File: src/rtl/lru_cam_pkg.sv
// Shared types and defaults for the LRU content-addressable store controller.
package lru_cam_pkg;

  localparam int LRU_DEPTH  = 8;
  localparam int LRU_DATA_W = 8;

  // Response fields are held at fixed maximum widths so one type serves every
  // DEPTH/DATA_W configuration; the controller narrows them at its ports.
  localparam int RESP_IDX_MAX  = 16;
  localparam int RESP_DATA_MAX = 64;

  typedef enum logic [1:0] {
    IDLE   = 2'd0,
    LOOKUP = 2'd1,
    UPDATE = 2'd2,
    RESP   = 2'd3
  } state_e;

  typedef struct packed {
    logic                     hit;
    logic [RESP_IDX_MAX-1:0]  index;
    logic                     evict_valid;
    logic [RESP_DATA_MAX-1:0] evict_data;
  } resp_t;

endpackage

File: src/rtl/lru_cam_ctrl_if.sv
// Request/response bus of the LRU CAM controller plus its occupancy status.
interface lru_cam_ctrl_if
  import lru_cam_pkg::*;
#(
  parameter int DEPTH  = LRU_DEPTH,
  parameter int DATA_W = LRU_DATA_W
) ();
  localparam int IDX_W = $clog2(DEPTH);

  // Both channels: a transfer happens on a rising clk edge where valid && ready;
  // the source holds valid and its payload stable until that edge, and valid
  // never waits on ready.
  logic              req_valid;
  logic              req_ready;
  logic [DATA_W-1:0] req_data;
  logic              resp_valid;
  logic              resp_ready;
  logic              resp_hit;
  logic [IDX_W-1:0]  resp_index;
  logic              resp_evict_valid;
  logic [DATA_W-1:0] resp_evict_data;
  logic [IDX_W:0]    occupancy;

  modport master (
    output req_valid, req_data, resp_ready,
    input  req_ready, resp_valid, resp_hit, resp_index,
    input  resp_evict_valid, resp_evict_data, occupancy
  );

  modport slave (
    input  req_valid, req_data, resp_ready,
    output req_ready, resp_valid, resp_hit, resp_index,
    output resp_evict_valid, resp_evict_data, occupancy
  );

endinterface

File: src/rtl/lru_cam_entry.sv
// One CAM position: key register, valid bit and equality-and-valid compare.
module lru_cam_entry #(
  parameter int DATA_W = 8
) (
  input  logic              clk,
  input  logic              reset,
  input  logic              load_i,
  input  logic              sel_key_i,
  input  logic              clr_valid_i,
  input  logic [DATA_W-1:0] key_i,
  input  logic [DATA_W-1:0] up_data_i,
  input  logic              up_valid_i,
  output logic [DATA_W-1:0] data_o,
  output logic              valid_o,
  output logic              match_o
);

  logic [DATA_W-1:0] data_q;
  logic              valid_q;

  always_ff @(posedge clk or negedge reset) begin
    if (!reset) begin
      data_q  <= '0;
      valid_q <= 1'b0;
    end else if (clr_valid_i) begin
      valid_q <= 1'b0;
    end else if (load_i) begin
      data_q  <= sel_key_i ? key_i : up_data_i;
      valid_q <= sel_key_i ? 1'b1  : up_valid_i;
    end
  end

  assign data_o  = data_q;
  assign valid_o = valid_q;
  assign match_o = valid_q && (data_q == key_i);

endmodule

File: src/rtl/lru_cam_ctrl.sv
// LRU CAM controller: FSM, priority encoder, shift/insert enables, eviction and occupancy.
// Optional macro LRU_CAM_FLUSH_EN adds a flush input that invalidates every entry from IDLE.
module lru_cam_ctrl
  import lru_cam_pkg::*;
#(
  parameter int DEPTH  = LRU_DEPTH,
  parameter int DATA_W = LRU_DATA_W
) (
  input  logic          clk,
  input  logic          reset,
`ifdef LRU_CAM_FLUSH_EN
  input  logic          flush,
`endif
  lru_cam_ctrl_if.slave bus,
  output state_e        state_o
);
  localparam int IDX_W = $clog2(DEPTH);

  state_e            state_q, state_d;
  logic [DATA_W-1:0] key_q;
  logic              hit_q;
  logic [IDX_W-1:0]  hit_idx_q;
  resp_t             resp_q, resp_d;
  logic [IDX_W:0]    occ_q;

  logic [DATA_W-1:0] data_w [DEPTH];
  logic [DEPTH-1:0]  valid_w, match_w, load_en;
  logic              hit_c;
  logic [IDX_W-1:0]  idx_c;
  logic              flush_c, accept_c, resp_done_c;

`ifdef LRU_CAM_FLUSH_EN
  assign flush_c = (state_q == IDLE) && flush;
`else
  assign flush_c = 1'b0;
`endif
  assign accept_c    = bus.req_valid && bus.req_ready;
  assign resp_done_c = bus.resp_valid && bus.resp_ready;

  // Position 0 takes the key; every other position takes its upstream neighbour.
  for (genvar i = 0; i < DEPTH; i++) begin : g_entry
    logic [DATA_W-1:0] up_data;
    logic              up_valid;
    if (i == 0) begin : g_head
      assign up_data  = '0;
      assign up_valid = 1'b0;
    end else begin : g_body
      assign up_data  = data_w[i-1];
      assign up_valid = valid_w[i-1];
    end
    lru_cam_entry #(.DATA_W(DATA_W)) u_entry (
      .clk         (clk),
      .reset       (reset),
      .load_i      (load_en[i]),
      .sel_key_i   (i == 0),
      .clr_valid_i (flush_c),
      .key_i       (key_q),
      .up_data_i   (up_data),
      .up_valid_i  (up_valid),
      .data_o      (data_w[i]),
      .valid_o     (valid_w[i]),
      .match_o     (match_w[i])
    );
  end

  // Lowest matching position wins.
  always_comb begin
    hit_c = 1'b0;
    idx_c = '0;
    for (int i = DEPTH - 1; i >= 0; i--) begin
      if (match_w[i]) begin
        hit_c = 1'b1;
        idx_c = IDX_W'(i);
      end
    end
  end

  always_ff @(posedge clk or negedge reset) begin
    if (!reset) state_q <= IDLE;
    else        state_q <= state_d;
  end

  always_comb begin
    state_d = state_q;
    case (state_q)
      IDLE:    if (accept_c)    state_d = LOOKUP;
      LOOKUP:                   state_d = UPDATE;
      UPDATE:                   state_d = RESP;
      RESP:    if (resp_done_c) state_d = IDLE;
      default:                  state_d = IDLE;
    endcase
  end

  always_comb begin
    bus.req_ready  = (state_q == IDLE) && !flush_c;
    bus.resp_valid = (state_q == RESP);
    load_en        = '0;
    for (int i = 0; i < DEPTH; i++) begin
      load_en[i] = (state_q == UPDATE) && (!hit_q || (IDX_W'(i) <= hit_idx_q));
    end
  end

  // Entries still hold their pre-update values in UPDATE, so the last one is the victim.
  always_comb begin
    resp_d = resp_q;
    if (state_q == UPDATE) begin
      resp_d.hit         = hit_q;
      resp_d.index       = RESP_IDX_MAX'(hit_idx_q);
      resp_d.evict_valid = !hit_q && valid_w[DEPTH-1];
      resp_d.evict_data  = hit_q ? '0 : RESP_DATA_MAX'(data_w[DEPTH-1]);
    end
  end

  always_ff @(posedge clk or negedge reset) begin
    if (!reset) begin
      key_q     <= '0;
      hit_q     <= 1'b0;
      hit_idx_q <= '0;
      resp_q    <= '0;
      occ_q     <= '0;
    end else begin
      resp_q <= resp_d;
      if (accept_c) key_q <= bus.req_data;
      if (state_q == LOOKUP) begin
        hit_q     <= hit_c;
        hit_idx_q <= idx_c;
      end
      if (flush_c) begin
        occ_q <= '0;
      end else if ((state_q == UPDATE) && !hit_q && (occ_q != (IDX_W+1)'(DEPTH))) begin
        occ_q <= occ_q + 1'b1;
      end
    end
  end

  assign bus.resp_hit         = resp_q.hit;
  assign bus.resp_index       = IDX_W'(resp_q.index);
  assign bus.resp_evict_valid = resp_q.evict_valid;
  assign bus.resp_evict_data  = DATA_W'(resp_q.evict_data);
  assign bus.occupancy        = occ_q;
  assign state_o              = state_q;

endmodule

File: src/flat_wrapper.sv
// flat-port wrapper written by rule: the top's interface ports become plain ports
module lru_cam_ctrl_flat import lru_cam_pkg::*;
#(
  parameter int DEPTH  = LRU_DEPTH,
  parameter int DATA_W = LRU_DATA_W
)
  (clk, reset, state_o, bus_req_valid, bus_req_data, bus_resp_ready, bus_req_ready, bus_resp_valid, bus_resp_hit, bus_resp_index, bus_resp_evict_valid, bus_resp_evict_data, bus_occupancy);
  lru_cam_ctrl_if #(.DEPTH(DEPTH), .DATA_W(DATA_W)) bus_i ();
  input  logic clk;
  input  logic reset;
  output state_e state_o;
  input wire logic [$bits(bus_i.req_valid)-1:0] bus_req_valid;
  input wire logic [$bits(bus_i.req_data)-1:0] bus_req_data;
  input wire logic [$bits(bus_i.resp_ready)-1:0] bus_resp_ready;
  output wire logic [$bits(bus_i.req_ready)-1:0] bus_req_ready;
  output wire logic [$bits(bus_i.resp_valid)-1:0] bus_resp_valid;
  output wire logic [$bits(bus_i.resp_hit)-1:0] bus_resp_hit;
  output wire logic [$bits(bus_i.resp_index)-1:0] bus_resp_index;
  output wire logic [$bits(bus_i.resp_evict_valid)-1:0] bus_resp_evict_valid;
  output wire logic [$bits(bus_i.resp_evict_data)-1:0] bus_resp_evict_data;
  output wire logic [$bits(bus_i.occupancy)-1:0] bus_occupancy;
  assign bus_i.req_valid = bus_req_valid;
  assign bus_i.req_data = bus_req_data;
  assign bus_i.resp_ready = bus_resp_ready;
  assign bus_req_ready = bus_i.req_ready;
  assign bus_resp_valid = bus_i.resp_valid;
  assign bus_resp_hit = bus_i.resp_hit;
  assign bus_resp_index = bus_i.resp_index;
  assign bus_resp_evict_valid = bus_i.resp_evict_valid;
  assign bus_resp_evict_data = bus_i.resp_evict_data;
  assign bus_occupancy = bus_i.occupancy;
  lru_cam_ctrl #(.DEPTH(DEPTH), .DATA_W(DATA_W)) u_core (.clk(clk), .reset(reset), .bus(bus_i), .state_o(state_o));
endmodule
File: config.mk
export PLATFORM = ihp-sg13g2
export DESIGN_NAME = lru_cam_ctrl_flat
export DESIGN_NICKNAME = d
export VERILOG_FILES = /design/src/rtl/lru_cam_pkg.sv /design/src/rtl/lru_cam_ctrl_if.sv /design/src/rtl/lru_cam_entry.sv /design/src/rtl/lru_cam_ctrl.sv /design/src/flat_wrapper.sv
export SDC_FILE = /design/constraint.sdc
export NUM_CORES = 1
export LEC_CHECK = 0
export BUFFER_PORTS_ARGS = -buffer_cell sg13g2_buf_2
export CORE_MARGIN = 24
export CORE_UTILIZATION = 55
export DETAILED_ROUTE_END_ITERATION = 8
export PLACE_DENSITY = 0.76
export SLEW_MARGIN = 20
export SYNTH_ARGS = -nofsm -noshare
export SYNTH_HDL_FRONTEND = slang
export SYNTH_SLANG_ARGS = --single-unit
File: constraint.sdc
create_clock -name clk -period 1.5 [get_ports clk]
set_clock_uncertainty 0.15 [all_clocks]
set_input_delay 0.15 -clock clk [delete_from_list [all_inputs] [get_ports clk]]
set_output_delay 0.15 -clock clk [all_outputs]
set_load 0.01 [all_outputs]
# --- Word level (Yosys, flattened, before mapping) ---
# Cells that the tools add are included.
totals:
  regBits: 103
  wordCells: 97
  input_bits: 12
  out_inout_bits: 21
classes:
  n_mux: 20
  eq_ne: 14
  order_cmp: 7
  reduce_logical: 30
  n_addsub: 1
op_table:
  columns: ["cell", "count"]
  rows:
  - ["8-bit == test", 8]
  - ["3-bit 2-to-1 mux", 8]
  - ["1-bit logical AND", 20]
  - ["3-bit <= comparator (first input constant)", 4]
  - ["1-bit 2-to-1 mux", 8]
  - ["8-bit 2-to-1 mux", 1]
  - ["2-bit one-hot mux with 4 select lines", 1]
  - ["1-bit logical OR", 7]
  - ["2-bit by 3-bit <= comparator with 1-bit output (first input constant)", 2]
  - ["4-bit by 1-bit adder with 4-bit output (second input constant)", 1]
  - ["2-bit == test (second input constant)", 2]
  - ["2-bit 2-to-1 mux", 2]
  - ["4-bit != test (second input constant)", 1]
  - ["1-bit by 3-bit <= comparator with 1-bit output (first input constant)", 1]
  - ["2-bit by 1-bit == test with 1-bit output (second input constant)", 1]
  - ["2-bit logical NOT", 1]
  - ["2-bit by 1-bit != test with 1-bit output (second input constant)", 1]
  - ["2-bit != test (second input constant)", 1]
  - ["2-bit AND reduction", 1]
  - ["1-bit logical NOT", 1]

# --- Depth between registers and ports, before layout ---
# Gate-level depths: netlist of the first run.
depth:
  word_depth: 10
  ltp_mapped: 9
  ltp_nobuf: 6

# --- By module ---
# A second synthesis of the first run with hierarchy kept.
hier_totals:
  cells_unflattened: 609
  area_unflattened_um2: 10191.4
by_module_without_submodules:
  columns: ["module", "cells_each", "n_inst", "area_each_um2", "seq_area_each_um2"]
  rows:
  - ["lru_cam_entry", 59, 8, 954.4, 440.9]
  - ["lru_cam_ctrl", 137, 1, 2556.5, 1518.7]

# --- Worst setup path after synthesis of the first run ---
# No wires, ideal clock.
synth_timing:
  kind: "register to register"
  start: "register u_core.key_q[7]"
  end: "register u_core.hit_idx_q[0]"
  t_arrival_ns: 0.995
  synth_period_minus_slack_ns: 1.264
  setup_ns: 0.119
  setup_slack_ns: 0.236
  path_buffers: 1
  stages_incl_launch_ff: 8
  required_ns: 1.231
  cell_sequence: "dfrbpq_1 > buf_16 > xor2_1 > nor4_2 > nand4_1 > a21o_1 > a21o_1 > a21o_1"
synth_via:
  elab_chain_len: 10
  elab_cells_between_ends: 24
  classes_between: "8 x eq/ne; 8 x mux; 8 x reduce/logical"
synth_lines:
  columns: ["item", "line", "rtl"]
  rows:
  - ["from (decl)", "lru_cam_ctrl.sv:20", "logic [DATA_W-1:0] key_q;"]
  - ["from (signal assigned)", "lru_cam_ctrl.sv:123", "if (accept_c) key_q <= bus.req_data;"]
  - ["8-bit == test", "lru_cam_entry.sv:35", "assign match_o = valid_q && (data_q == key_i);"]
  - ["1-bit logical AND", "lru_cam_entry.sv:35", null]
  - ["3-bit 2-to-1 mux (7 in series)", "lru_cam_ctrl.sv:71", "if (match_w[i]) begin"]
  - ["3-bit 2-to-1 mux *", "lru_cam_ctrl.sv:71", null]
  - ["to (signal assigned)", "lru_cam_ctrl.sv:126", "hit_idx_q <= idx_c;"]
  - ["to (decl)", "lru_cam_ctrl.sv:22", "logic [IDX_W-1:0] hit_idx_q;"]
# Mark *: on every way between the ends. The rest lies on a longest branch, timed or not.
# A chain may end at the register's enable or synchronous reset.

# --- Worst setup path after layout of the first run ---
# Same ends and word-level chain as after synthesis.

==> results of run 1 <==
placed cells by master, fill, tap and decap left out, drive strengths merged, types with 7 or more instances in the layout:
cell type,n
a21oi,9
buf,98
dfrbpq,103
dlygate4sd3,12
inv,13
mux2,82
nand2,29
nor2,7
nor3,8
nor4,8
o21ai,16
xnor2,15
xor2,52
final timing paths:
kind | start | to | slack (ns) | depth (start not counted)
max in group asynchronous | reset | u_core.bus.resp_evict_data[3] | 0.50 | 4
setup / recovery | u_core.key_q[7] | u_core.hit_idx_q[0] | 0.09 | 7
hold / removal | u_core.bus.resp_index[2] | u_core.bus.resp_index[2] | 0.14 | 2
hold reg to reg | u_core.bus.resp_index[2] | u_core.bus.resp_index[2] | 0.14 | 2
min in group asynchronous | reset | u_core.g_entry[2].u_entry.data_o[6] | 0.25 | 2
setup reg to reg | u_core.key_q[7] | u_core.hit_idx_q[0] | 0.09 | 7
repair_timing:
item	CTS	global route
setup buffers	0	4
hold buffers	12	0
hold endpoints to repair	12	0
gates resized for setup	1	3
setup endpoints to repair	1	4
report_power, final:
part	internal [uW]	total, uW	switching [uW]
registers	5320	6010	688
clock network	823	1490	670
logic	1940	3390	1450
layout make-up:
class	instances	area share, %
clock buffers	17	3.94
clock inverters	9	0.493
inverters	4	0.237
multi-input cells	257	35.4
flip-flops and latches	103	50.8
repair buffers	93	9.11
logic make-up after synthesis:
| kind of cell | count (synthesis) | synth area share [%] |
|---|---|---|
| DFF | 103 | 56.0 |
| muxes | 82 | 16.6 |
| and+or+nand+nor | 79 | 8.56 |
| xor gates and xnor gates | 67 | 10.8 |
| AOI/OAI and AO/OA | 29 | 3.12 |
| buffers and inverters | 28 | 4.94 |
sequential cells by signal (all words and copies together), names as in the netlist:
signal                          count
u_core.bus.resp_index               3
u_core.bus.occupancy                4
u_core.g_entry.u_entry.data_o      64
u_core.g_entry.u_entry.valid_o      8
u_core.bus.resp_evict_valid         1
u_core.state_o                      2
u_core.bus.resp_evict_data          8
u_core.hit_q                        1
u_core.hit_idx_q                    3
u_core.bus.resp_hit                 1
u_core.key_q                        8
worst max-delay path, delay by kind of cell, from the launching register on:
kind / cells / cell delay (ns)
AOI/OAI and AO/OA: 3 / 0.36
and+or+nand+nor: 2 / 0.33
DFF: 1 / 0.19
buffers and inverters: 1 / 0.13
xor gates and xnor gates: 1 / 0.13
metal layers:
layer	up-vias	GRT usage, %	share of wire, %
Metal3	33	9.09	40
Metal4	0	0	1.3
Metal1	1596	-	-
Metal2	1345	16.5	59
Metal5	-	0	0
metrics by stage:
step	setup WS (ns)	util (%)	area (sq um)	hold slack, ns	power [uW]
6_report	0.0875	62.4	9940	0.135	10900
5_1_grt	0.00543	62.4	9940	0.155	11500
4_1_cts	0.0553	62.2	9900	0.136	10900
3_5_place_dp	0.0156	58.2	9260	0.126	9400
3_3_place_gp	0.0471	58.2	9260	0.120	9300
2_1_floorplan	0.236	-	9010	0.0970	8720
==> impl_metrics.py, run 1 <==
metrics = {
    "status": {
        "status": "finished with violations",
        "violations": "fanout limit",
    },
    "layout": {
        "multi_input_area_sq_um": 3520,
        "nets": 488,
        "num_antenna_cells": 0,
        "fillers": 761,
        "final_cells": 483,
        "regArea_sq_um": 5050,
        "syn2layout_area_growth_pct": 10.3,
        "drive_above_1_share_pct": 16.8,
    },
    "critical_path": {
        "crit_chain": "buf_2 -> xor2_1 -> nor4_2 -> nand4_1 -> a21o_1 -> a21o_1 -> a21o_1",
        "cp_max_fo": 5,
        "cp_slowest_cell": "dfrbpq_1",
        "crit_type": "register to register",
        "slowest_delay_ns": 0.19,
        "cp.required_ns": 1.57,
        "cp_common_cell": "a21o_1",
        "end_kind": "register",
        "worst_ep_arrival_time_ns": 1.48,
        "cp-start-kind": "register",
    },
    "synth": {
        "synth_most_common_cell": "dfrbpq_1",
        "ys_seq_area_share_pct": 56.0,
        "synth_warnings": 1,
        "synth_area_sq_um": 9010,
        "synth_common_cells": "103 x dfrbpq_1, 80 x mux2_1, 52 x xor2_1",
        "synth_flop_cell": "dfrbpq_1",
        "yosys-top-cells-area": "dfrbpq_1 56%, mux2_1 16%, xor2_1 8.4%",
        "synth-seq-cells": 103,
        "synth_nets": 400,
        "netlist.top_cell.by_area": "dfrbpq_1",
        "yosysTopAreaCellShare_pct": 56.0,
        "syn_inst": 388,
        "synth_cell_types": 35,
        "syn_avg_cell_area_sq_um": 23.2,
    },
    "clock_network": {
        "numCtsBuffers": 17,
        "cts_root_buffer": "buf_4",
        "clock_path_buffers": 2,
        "clk_latency_ns": 0.34,
        "cts_tree": "done",
        "htree_levels": 4,
        "clk_pin_slew_worst_paths_ns": 0.04,
        "clock-sinks": 103,
    },
    "power_and_ir_drop": {
        "peakVddDrop_uv": 9420,
        "p_leak_uw": 0.442,
        "p_per_area_nw_per_um2": 1100,
    },
    "job": {
        "drv_cap": 0,
    },
    "floorplanning": {
        "taps": 0,
        "dieArea_sq_um": 31000,
        "rows": 33,
        "num_io_pins": 33,
        "dieWidth_um": 176,
        "core_area_sq_um": 15900,
        "initial_utilization_pct": 56.6,
        "die_y_um": 176,
    },
    "timing": {
        "slew_headroom_pct": 84.5,
        "setup_tns_ns": 0,
        "finalHoldViolCount": 0,
        "fmax_mhz": 708,
        "period_share_pct": 94.2,
        "drv_fanout": 1,
        "tightest_slew_ns": 0.388,
        "setup_viol": 0,
        "finalMaxSlewViolations": 0,
        "rsz0062_at_grt": "false",
        "fin_crit_ns": 1.41,
    },
    "min_path": {
        "hold_class": "register to register",
    },
    "drt": {
        "drt_iter0_drc": 130,
        "drt-total-wl_mm": 13.7,
        "wl_metal3_mm": 5.49,
        "wl_per_cell_um": 28.3,
        "num_vias": 2974,
        "drc": 0,
        "viasPerCell": 6.16,
        "metal2_length_mm": 8.02,
        "dr_wl_metal4_um": 174,
        "postRouteAntennaNets": 0,
        "first_pass_iters": 5,
    },
    "global_route": {
        "grt_max_degree": 17,
        "grt_pass1_vias": 3234,
        "antenna_found_initial": 0,
        "grt_pass1_wl_mm": 21.8,
        "grt-ovfl-total": 0,
        "grt.total_usage_pct": 6.20,
    },
    "place": {
        "gp_congestion": 0.495,
        "dp_hpwl_mm": 10.5,
        "placed_cells": 441,
        "port-buffer-count": 32,
    },
}
(Power assumes the default switching activity.)
==> run 2: changes to the inputs <==
--- a/config.mk
+++ b/config.mk
@@ -5,6 +5,7 @@
 export SDC_FILE = /design/constraint.sdc
 export NUM_CORES = 1
 export LEC_CHECK = 0
+export ABC_AREA = 1
 export BUFFER_PORTS_ARGS = -buffer_cell sg13g2_buf_2
 export CORE_MARGIN = 24
 export CORE_UTILIZATION = 55
==> impl_metrics.py, run 2 <==
metrics = {
    "synth": {
        "syn_avg_cell_area_sq_um": 16.1,
        "netlist.top_cell.by_area": "dfrbpq_1",
        "synth_most_common_cell": "nand2_1",
        "synth_nets": 595,
        "yosysTopAreaCellShare_pct": 53.7,
        "synth_warnings": 1,
        "synth_flop_cell": "dfrbpq_1",
        "yosys-top-cells-area": "dfrbpq_1 54%, nand2_1 9.5%, o21ai_1 7.5%",
        "synth-seq-cells": 103,
        "synth_common_cells": "123 x nand2_1, 103 x dfrbpq_1, 78 x o21ai_1",
        "ys_seq_area_share_pct": 53.7,
        "synth_area_sq_um": 9400,
        "synth_cell_types": 33,
        "syn_inst": 583,
    },
    "drt": {
        "drt_iter0_drc": 213,
        "wl_per_cell_um": 25.9,
        "metal2_length_mm": 9.42,
        "drc": 0,
        "wl_metal3_mm": 7.44,
        "dr_wl_metal4_um": 825,
        "first_pass_iters": 4,
        "highest_layer": "Metal5",
        "drt-total-wl_mm": 17.7,
        "postRouteAntennaNets": 0,
        "num_vias": 4254,
        "viasPerCell": 6.21,
    },
    "clock_network": {
        "htree_levels": 4,
        "clock_path_buffers": 2,
        "cts_tree": "done",
        "clk_latency_ns": 0.35,
        "numCtsBuffers": 17,
        "clk_pin_slew_worst_paths_ns": 0.04,
        "cts_root_buffer": "buf_4",
        "clock-sinks": 103,
    },
    "layout": {
        "largest_register_ffs": 64,
        "syn2layout_area_growth_pct": 10.1,
        "mostFrequentLayoutCell": "nand2_1",
        "final_cell_mix": "122 x nand2_1, 97 x dfrbpq_1, 78 x o21ai_1, 69 x inv_1, 61 x nor2_1",
        "drive_above_1_share_pct": 12.8,
        "nets": 690,
        "fillers": 815,
        "num_antenna_cells": 0,
    },
    "min_path": {
        "hp-start": "u_core.bus.resp_hit",
        "hold_class": "register to register",
        "min_path_cells": 2,
    },
    "critical_path": {
        "crit_chain": "nor2_1 -> nand2_2 -> buf_2 -> nor2_1 -> a21oi_1 -> dlygate4sd3_1",
        "crit_type": "register to register",
        "end_kind": "register",
        "cp_max_fo": 7,
        "r2r_cells": 6,
        "cp-start-kind": "register",
        "cp_common_cell": "nor2_1",
        "timing.rr.start": "u_core.state_o[1]",
        "worst_ep_arrival_time_ns": 1.50,
        "cp_slowest_cell": "dlygate4sd3_1",
        "cp.required_ns": 1.57,
        "crit_start": "u_core.state_o[1]",
        "slowest_delay_ns": 0.39,
    },
    "power_and_ir_drop": {
        "comb_power_share_pct": 29.3,
        "p_switching_uw": 3300,
        "seq_power_share_pct": 56.7,
        "pwr-share-clk_pct": 14.0,
        "peakVddDrop_uv": 15300,
        "p_per_area_nw_per_um2": 1040,
        "p_sw_share_pct": 30.6,
        "p_leak_uw": 0.433,
        "power.internal_uw": 7480,
    },
    "timing": {
        "fin_crit_ns": 1.43,
        "finalHoldViolCount": 0,
        "setup_tns_ns": 0,
        "period_share_pct": 95.5,
        "slew_headroom_pct": 87.0,
        "fmax_mhz": 698,
        "rsz0062_at_grt": "true",
        "finalMaxSlewViolations": 0,
        "setup_viol": 0,
        "drv_fanout": 1,
        "fin_ws_ns": 0.0671,
        "tightest_slew_ns": 0.325,
    },
    "floorplanning": {
        "dieWidth_um": 179,
        "dieArea_sq_um": 31900,
        "rows": 33,
        "num_io_pins": 33,
        "core_area_sq_um": 16300,
        "taps": 0,
        "die_y_um": 179,
        "initial_utilization_pct": 57.7,
    },
    "global_route": {
        "grt.total_usage_pct": 7.73,
        "grt_pass1_wl_mm": 27.9,
        "grt_pass1_vias": 4321,
        "grt_max_degree": 17,
        "antenna_found_initial": 0,
        "grt-ovfl-total": 0,
    },
    "place": {
        "port-buffer-count": 32,
        "dpl_worst_slack_ns": 0.00163,
        "gp_congestion": 0.467,
        "dp_hpwl_mm": 13.6,
    },
    "status": {
        "violations": "fanout limit",
        "status": "finished with violations",
    },
    "job": {
        "drv_cap": 0,
    },
}
-- run 2: power groups by stage --
| stage | Sequential, uW | Clock, uW | Combinational, uW |
|---|---|---|---|
| after floorplan | 5820 | 0 | 2540 |
| after global placement | 6110 | 0 | 2960 |
| after detailed placement | 6130 | 0 | 3040 |
| after CTS | 6100 | 1520 | 3110 |
| after global routing | 6220 | 1620 | 3530 |
| final | 6120 | 1500 | 3160 |
-- run 2: layout make-up --
| cell class | count | area (sq um) | area share, % |
|---|---|---|---|
| Sequential cell | 103 | 5060 | 48.9 |
| Clock buffer | 17 | 392 | 3.79 |
| Inverter | 70 | 446 | 4.31 |
| Timing Repair Buffer | 103 | 980 | 9.47 |
| Multi-Input combinational cell | 383 | 3420 | 33.1 |
| Clock inverter | 9 | 49.0 | 0.473 |
-- run 2: cell families after synthesis --
group,share of synthesized area (%)
AOI/OAI and AO/OA,12.1
xor gates and xnor gates,2.93
buffers and inverters,10.1
DFF,53.7
muxes,1.74
and+or+nand+nor,19.5
-- run 2: path summary, 6_finish.rpt --
check                                                      end  slack (ns)
max reg2reg                                    u_core.key_q[7]        0.07
min in group asynchronous  u_core.g_entry[1].u_entry.data_o[4]        0.27
max in group asynchronous        u_core.bus.resp_evict_data[1]        0.48
max                                            u_core.key_q[7]        0.07
min reg2reg                                u_core.bus.resp_hit        0.14
min                                        u_core.bus.resp_hit        0.14
-- run 2: metal layers --
layer | GRT usage, % | up-vias
Metal1 | - | 2148
Metal2 | 19.3 | 1934
Metal3 | 12.0 | 165
Metal4 | 0.484 | 7
Metal5 | 0 | -
-- run 2: worst max-delay path, delay by kind of cell (launching register included) --
family | cells | cell delay [ns]
AND/OR/NAND/NOR | 3 | 0.38
buffers and inverters | 2 | 0.52
AO/OA/AOI/OAI | 1 | 0.04
flip-flops | 1 | 0.23
-- run 2: metrics by stage --
step / hold WS (ns) / power [uW] / utilization, % / instances / instance area (sq um)
global route: 0.153 / 11400 / 63.5 / 685 / 10300
global placement: 0.134 / 9080 / 59.2 / 642 / 9640
finish: 0.141 / 10800 / 63.5 / 685 / 10300
floorplan: 0.0970 / 8360 / - / 583 / 9400
CTS: 0.142 / 10700 / 63.2 / 681 / 10300
detailed placement: 0.132 / 9170 / 59.2 / 642 / 9640
-- run 2: timing repair --
| item | in CTS | in global routing |
|---|---|---|
| gates resized for setup | 1 | 7 |
| hold endpoints to repair | 14 | 0 |
| pin swaps | 0 | 1 |
| hold buffers | 13 | 0 |
| setup buffers | 0 | 4 |
| setup endpoints to repair | 2 | 5 |
